### config.mk
export PLATFORM = asap7
export DESIGN_NAME = regfile_wb_ctrl
export DESIGN_NICKNAME = d
export VERILOG_FILES = /design/src/rtl/rf_pkg.sv /design/src/rtl/wb_fifo.sv /design/src/rtl/regfile_wb_ctrl.sv
export SDC_FILE = /design/constraint.sdc
export NUM_CORES = 1
export LEC_CHECK = 0
export ABC_AREA = 1
export BUFFER_PORTS_ARGS = -buffer_cell BUFx2_ASAP7_75t_R
export CAP_MARGIN = 20
export CELL_PAD_IN_SITES_DETAIL_PLACEMENT = 1
export CELL_PAD_IN_SITES_GLOBAL_PLACEMENT = 2
export CORE_MARGIN = 1
export CORE_UTILIZATION = 35
export CORNER = BC
export CTS_CLUSTER_DIAMETER = 20
export DETAILED_ROUTE_END_ITERATION = 16
export PLACE_DENSITY = 0.86
export SETUP_SLACK_MARGIN = 15.0
export SYNTH_ARGS = -nofsm -noshare
export SYNTH_HDL_FRONTEND = slang
export SYNTH_SLANG_ARGS = --single-unit
### constraint.sdc
# times in ps, capacitances in fF
create_clock -name clk -period 300 [get_ports clk]
set_clock_uncertainty 15 [all_clocks]
set_input_delay 30 -clock clk [delete_from_list [all_inputs] [get_ports clk]]
set_output_delay 30 -clock clk [all_outputs]
set_load 2 [all_outputs]
### src/rtl/rf_pkg.sv
// rtl/rf_pkg.sv - shared types and constants for the register file writeback controller
//
// Purpose: register file geometry, the queued writeback entry type and the
//          architectural zero register address.
// Contents: XLEN, AW, WB_DEPTH, wb_entry_t, REG_ZERO.

package rf_pkg;

    localparam int XLEN     = 32;
    localparam int AW       = 5;
    localparam int WB_DEPTH = 4;

    typedef struct packed {
        logic [AW-1:0]   rd;
        logic [XLEN-1:0] data;
    } wb_entry_t;

    localparam logic [AW-1:0] REG_ZERO = '0;

endpackage

### src/rtl/wb_fifo.sv
// rtl/wb_fifo.sv - 2-write/1-read in-order writeback FIFO
//
// Purpose: holds pending register writes. Up to two entries are pushed per
//          cycle (wr0 is older than wr1) and one is popped from the head.
//          The contents are exposed in age order for the forwarding search.
// Ports:
//   clk, rst_n        clock, asynchronous active-low reset
//   wr0_en_i/entry_i  first (older) push; must be set whenever wr1_en_i is
//   wr1_en_i/entry_i  second (younger) push
//   rd_en_i           pop the head entry
//   head_o            current head entry
//   count_o           occupancy
//   age_entry_o[k]    entry k places behind the head (k=0 is the oldest)
//   age_valid_o[k]    entry k is occupied

module wb_fifo
    import rf_pkg::*;
#(
    parameter int DEPTH = WB_DEPTH,
    localparam int PW   = $clog2(DEPTH),
    localparam int CW   = PW + 1
) (
    input  logic            clk,
    input  logic            rst_n,
    input  logic            wr0_en_i,
    input  wb_entry_t       wr0_entry_i,
    input  logic            wr1_en_i,
    input  wb_entry_t       wr1_entry_i,
    input  logic            rd_en_i,
    output wb_entry_t       head_o,
    output logic [CW-1:0]   count_o,
    output wb_entry_t       age_entry_o [DEPTH],
    output logic [DEPTH-1:0] age_valid_o
);

    wb_entry_t     mem_q [DEPTH];
    logic [PW-1:0] wr_ptr_q, wr_ptr_d;
    logic [PW-1:0] rd_ptr_q, rd_ptr_d;
    logic [CW-1:0] count_q, count_d;
    logic [PW-1:0] wr_ptr_nx;

    always_comb begin
        wr_ptr_nx = wr_ptr_q + PW'(1);
        wr_ptr_d  = wr_ptr_q + PW'(wr0_en_i) + PW'(wr1_en_i);
        rd_ptr_d  = rd_ptr_q + PW'(rd_en_i);
        count_d   = count_q + CW'(wr0_en_i) + CW'(wr1_en_i) - CW'(rd_en_i);
    end

    always_ff @(posedge clk or negedge rst_n) begin
        if (!rst_n) begin
            wr_ptr_q <= '0;
            rd_ptr_q <= '0;
            count_q  <= '0;
        end else begin
            wr_ptr_q <= wr_ptr_d;
            rd_ptr_q <= rd_ptr_d;
            count_q  <= count_d;
        end
    end

    // Storage is qualified by count, so it needs no reset.
    always_ff @(posedge clk) begin
        if (wr0_en_i) mem_q[wr_ptr_q]  <= wr0_entry_i;
        if (wr1_en_i) mem_q[wr_ptr_nx] <= wr1_entry_i;
    end

    always_comb begin
        for (int k = 0; k < DEPTH; k++) begin
            age_entry_o[k] = mem_q[rd_ptr_q + PW'(k)];
            age_valid_o[k] = CW'(k) < count_q;
        end
    end

    assign head_o  = mem_q[rd_ptr_q];
    assign count_o = count_q;

    a_count_le_depth: assert property (@(posedge clk) disable iff (!rst_n)
        count_q <= CW'(DEPTH));

endmodule

### src/rtl/regfile_wb_ctrl.sv
// rtl/regfile_wb_ctrl.sv - register file write port controller with forwarding
//
// Purpose: accepts ALU and load writebacks, queues them in order, drains one
//          register file write per cycle and forwards pending data to decode.
// Ports:
//   clk, rst                     clock, asynchronous active-low reset
//   alu_valid/ready/rd/data      ALU writeback request
//   mem_valid/ready/rd/data      load writeback request
//   A3, WD3, WE3                 register file write port (registered)
//   rs1, rs2                     decode read addresses
//   fwd1_hit/data, fwd2_hit/data newest pending value for rs1/rs2
//   count                        queue occupancy

module regfile_wb_ctrl #(
    parameter int XLEN  = 32,
    parameter int AW    = 5,
    parameter int DEPTH = 4
) (
    input  logic                     clk,
    input  logic                     rst,
    input  logic                     alu_valid,
    output logic                     alu_ready,
    input  logic [AW-1:0]            alu_rd,
    input  logic [XLEN-1:0]          alu_data,
    input  logic                     mem_valid,
    output logic                     mem_ready,
    input  logic [AW-1:0]            mem_rd,
    input  logic [XLEN-1:0]          mem_data,
    output logic [AW-1:0]            A3,
    output logic [XLEN-1:0]          WD3,
    output logic                     WE3,
    input  logic [AW-1:0]            rs1,
    input  logic [AW-1:0]            rs2,
    output logic                     fwd1_hit,
    output logic [XLEN-1:0]          fwd1_data,
    output logic                     fwd2_hit,
    output logic [XLEN-1:0]          fwd2_data,
    output logic [$clog2(DEPTH):0]   count
);

    import rf_pkg::*;

    localparam int CW = $clog2(DEPTH) + 1;
    localparam logic [CW-1:0] DEPTH_C  = CW'(DEPTH);
    localparam logic [CW-1:0] DEPTH_M1 = CW'(DEPTH - 1);
    localparam logic [CW-1:0] DEPTH_M2 = CW'(DEPTH - 2);

    logic [CW-1:0]    count_w;
    wb_entry_t        head_w;
    wb_entry_t        age_entry_w [DEPTH];
    logic [DEPTH-1:0] age_valid_w;
    logic             mem_push, alu_push, pop;
    logic             wr0_en, wr1_en;
    wb_entry_t        wr0_entry, alu_entry, mem_entry;

    logic             we_q;
    logic [AW-1:0]    a3_q;
    logic [XLEN-1:0]  wd3_q;

    // Ready looks only at the registered count: a drain this cycle does not
    // free a slot for a push this cycle. With one free slot the load wins.
    assign mem_ready = count_w < DEPTH_C;
    assign alu_ready = (count_w <= DEPTH_M2) || (count_w == DEPTH_M1 && !mem_valid);

    // x0 requests still handshake but never enter the queue.
    assign mem_push  = mem_valid && mem_ready && (mem_rd != REG_ZERO);
    assign alu_push  = alu_valid && alu_ready && (alu_rd != REG_ZERO);
    assign pop       = count_w != '0;

    assign mem_entry = '{rd: mem_rd, data: mem_data};
    assign alu_entry = '{rd: alu_rd, data: alu_data};

    // The load is the older instruction, so it takes the first slot.
    assign wr0_en    = mem_push || alu_push;
    assign wr0_entry = mem_push ? mem_entry : alu_entry;
    assign wr1_en    = mem_push && alu_push;

    wb_fifo #(.DEPTH(DEPTH)) u_fifo (
        .clk         (clk),
        .rst_n       (rst),
        .wr0_en_i    (wr0_en),
        .wr0_entry_i (wr0_entry),
        .wr1_en_i    (wr1_en),
        .wr1_entry_i (alu_entry),
        .rd_en_i     (pop),
        .head_o      (head_w),
        .count_o     (count_w),
        .age_entry_o (age_entry_w),
        .age_valid_o (age_valid_w)
    );

    always_ff @(posedge clk or negedge rst) begin
        if (!rst) begin
            we_q  <= 1'b0;
            a3_q  <= '0;
            wd3_q <= '0;
        end else begin
            we_q <= pop;
            if (pop) begin
                a3_q  <= head_w.rd;
                wd3_q <= head_w.data;
            end
        end
    end

    // Forwarding: the output stage is the oldest pending write (it lands at
    // the end of this cycle), then queue entries from head to tail. Later
    // matches overwrite earlier ones so the youngest wins.
    logic [1:0][AW-1:0]   rs_a;
    logic [1:0]           hit_a;
    logic [1:0][XLEN-1:0] data_a;

    assign rs_a[0] = rs1;
    assign rs_a[1] = rs2;

    always_comb begin
        hit_a  = '0;
        data_a = '0;
        for (int p = 0; p < 2; p++) begin
            if (rs_a[p] != REG_ZERO) begin
                if (we_q && a3_q == rs_a[p]) begin
                    hit_a[p]  = 1'b1;
                    data_a[p] = wd3_q;
                end
                for (int k = 0; k < DEPTH; k++) begin
                    if (age_valid_w[k] && age_entry_w[k].rd == rs_a[p]) begin
                        hit_a[p]  = 1'b1;
                        data_a[p] = age_entry_w[k].data;
                    end
                end
            end
        end
    end

    assign fwd1_hit  = hit_a[0];
    assign fwd1_data = data_a[0];
    assign fwd2_hit  = hit_a[1];
    assign fwd2_data = data_a[1];

    assign WE3   = we_q;
    assign A3    = a3_q;
    assign WD3   = wd3_q;
    assign count = count_w;

endmodule

==> impl_metrics.tcl <==
set metrics [dict create \
    grt_pass1_vias 24689 \
    hpwlAfterDp_um 7872 \
    end_kind "primary output" \
    cp.arrival_ps 361 \
    grt_pass1_wl_um 14740 \
    cp_cell_sequence "BUFx6f > BUFx3 > BUFx3 > BUFx6f > AND2x2 > AO21x1 > BUFx3 > NOR2x1 > AO21x1 > OR2x2 > OAI21x1 > AOI21x1 > BUFx3" \
    syn_inst 2587 \
    wirelength_um 10130 \
    synthArstFlopShare_pct 23.32 \
    finalHoldViolations 0 \
    cp-start-kind "register" \
    area_growth_pct 24.62 \
    top_usage_layer "M2" \
    path_buf_inv 6 \
    syn_area_um2 294.8 \
    period_share_pct 135.5 \
    grt.m3_usage_pct 24.50 \
    dr.first_iter.drc_count 405 \
    ys_types 36 \
    max_stage_delay_ps 49 \
    core_um2 836.2 \
    critPathSlowestCell "DFFASRHQNx1" \
    wl_m2_um 3995 \
    die-area_um2 962.3 \
    worst_ep_required_time_ps 255 \
    ios 197 \
    gp_congestion 0.6515 \
    synth_ff_type "DFFHQNx1" \
    crit_type "register to primary output" \
    cts_inserted_buffers 17 \
    gr-total-overflow 0 \
    multi_input_area_um2 211.1 \
    diodes 0 \
    cpLargestDelayFamily "buffers and inverters" \
    die_y_um 31.02 \
    max_slew_margin_pct 52.82 \
    fp.dieW_um 31.02 \
    register_area_um2 60.22 \
    status "complete, but fails checks" \
    wl_per_cell_um 2.929 \
    grtUsagem4_pct 2.160 \
    start_util_pct 35.25 \
    clkTransAtPathRegs_ps 13 \
    numClockSinks 193 \
    total_leakage_power_nw 253.9 \
    ys_ff_latch 193 \
    drc_errors 0 \
    design_area_um2 367.3 \
    cp_max_fo 43 \
    max_cap_violations 0 \
    synth.yosys.seq_area_share_pct 20.43 \
    fin_ws_ps -106.4 \
    vdd_drop_max_mv 12.26 \
    power_density_nw_per_um2 40660 \
    vias 27639 \
    clkLatencyLatePin_ps 69 \
    yosysTopAreaCell "OAI21x1" \
    clock-root-buffer "BUFx8" \
    layout.nets 3267 \
    yosys.area.top_type_share_pct 14.88 \
    grt_start_max_net_pins 50 \
    min_period_ps 406.4 \
    first_pass_iters 4 \
    drive_gt1_share_pct 38.68 \
    power_w 0.01493 \
    cts_tree "built" \
    viasPerCell 7.993 \
    max_freq_ghz 2.460 \
    grt.m2_usage_pct 30.10 \
    setup_viol 66 \
    hold_class "input pin to register" \
    path_common_cell "BUFx3" \
    worstMarginPinSlew_ps 151.0 \
    wl_m4_um 954 \
    placed_area_um2 328.7 \
    clk_path_buf_depth 2 \
    synth.avg_cell_area_um2 0.1139 \
    yosysWarningCount 1 \
    num_rows 107 \
    io_buffers 196 \
    track_usage_pct 12.33 \
    final_cell_mix "BUFx2, AO21x1, OAI21x1" \
    antenna_left 0 \
    fillers 5596 \
    layout_commonest_cell "BUFx2" \
    slew_viol_final 0 \
    htreeDepth 4 \
    violations "negative setup slack" \
    synth.area.top_cells "OAI21x1, DFFHQNx1, AO21x1" \
    dr_wl_m3_um 4819 \
    grt_setup_unrepaired "true" \
]
[worst paths after layout]
kind | cells past startpoint | from | slack (ps) | end
worst min-delay path | 6 | alu_data[10] | 5 | u_fifo.mem_q[2][10]
max in group asynchronous | 5 | rst | 215 | u_fifo.count_o[0]
min in group asynchronous | 6 | rst | 10 | WD3[18]
worst max-delay path | 13 | u_fifo.rd_ptr_q[0] | -106 | fwd2_data[28]
worst max register to register | 11 | u_fifo.count_o[0] | 6 | u_fifo.mem_q[3][20]
worst min register to register | 1 | u_fifo.mem_q[2][25] | 23 | u_fifo.mem_q[2][25]
[cell type report]
type	count	share of cell area [%]
Timing Repair Buffer	763	18.95
Tie cell	45	0.5358
Clock inverter	12	0.7978
Clock buffer	20	1.647
Tap cell	268	2.127
Inverter	169	2.080
Multi-Input combinational cell	1988	57.47
Sequential cell	193	16.39
[cells in the mapped netlist, types with 3 or more instances]
cell         count
AND2x2         172
AND3x1          54
AO21x1         420
AO22x1          74
AOI21x1        169
AOI22x1         74
BUFx2          160
BUFx3           58
BUFx4f          13
BUFx6f           4
DFFASRHQNx1     45
DFFHQNx1       148
INVx1          163
INVx2            4
NAND2x1        103
NAND3x1         79
NOR2x1         273
NOR2x2           4
NOR3x1           3
OA21x2          81
OA22x2           3
OAI21x1        376
OR2x2           58
XNOR2x2          9
XOR2x2          25
[state kept, by name, summed over array words and instances (netlist names)]
name,flops
A3,5
u_fifo.wr_ptr_q,2
WD3,32
u_fifo.rd_ptr_q,2
u_fifo.mem_q,148
WE3,1
u_fifo.count_o,3
[where the power goes]
part           switching (W)  leakage, nW  internal [W]
registers           0.000407         28.4       0.00185
logic                0.00657          218       0.00497
clock network       0.000506         7.62      0.000631
total                0.00748          254       0.00745
[per-stage QoR]
stage / worst slack, ps / TNS (ps) / hold WS, ps / util, % / cells
after global placement: -30.80 / -1733 / 22.72 / 39.31 / 3125
after global routing: -116.4 / -7416 / 3.006 / 43.93 / 3458
final: -106.4 / -6716 / 4.560 / 43.93 / 3458
after detailed placement: -33.82 / -2006 / 23.30 / 39.31 / 3125
after floorplan: 6.797 / 0 / -1.904 / - / 2631
after CTS: -105.6 / -6736 / 0.3454 / 43.45 / 3440
[worst register-to-register path, stage delays in order (launching register included)]
cell and delay (ps):
DFFASRHQNx1 51, OA21x2 24, INVx3 10, OAI21x1 11
AND2x2 18, NAND2x2 13, INVx2 9, FAx1 30
NOR2x1 32, BUFx6f 25, OA21x2 33, AO22x1 18
[metal layers]
| layer | share of wire, % | up-vias |
|---|---|---|
| M6 | 0.020 | 5 |
| M2 | 39 | 15504 |
| M4 | 9.4 | 248 |
| M5 | 3.5 | 5 |
| M1 | - | 9986 |
| M3 | 48 | 1891 |
| M7 | 0.0099 | - |
[cell families after synthesis]
family	synth area share, %
compound gates	43.94
simple gates	24.56
buf+inv	9.032
flops	20.43
xor+xnor	1.850
fa+ha+maj	0.1830
other cells	0.01484
[what timing repair did]
item,CTS,global route
setup buffers,19,11
pin swaps,77,83
resized for setup,107,84
hold buffers,258,0
endpoints found under the hold margin,179,0
cloned,6,7
endpoints found under the setup margin,137,186
Note: power is estimated with default switching activity, not from simulation.
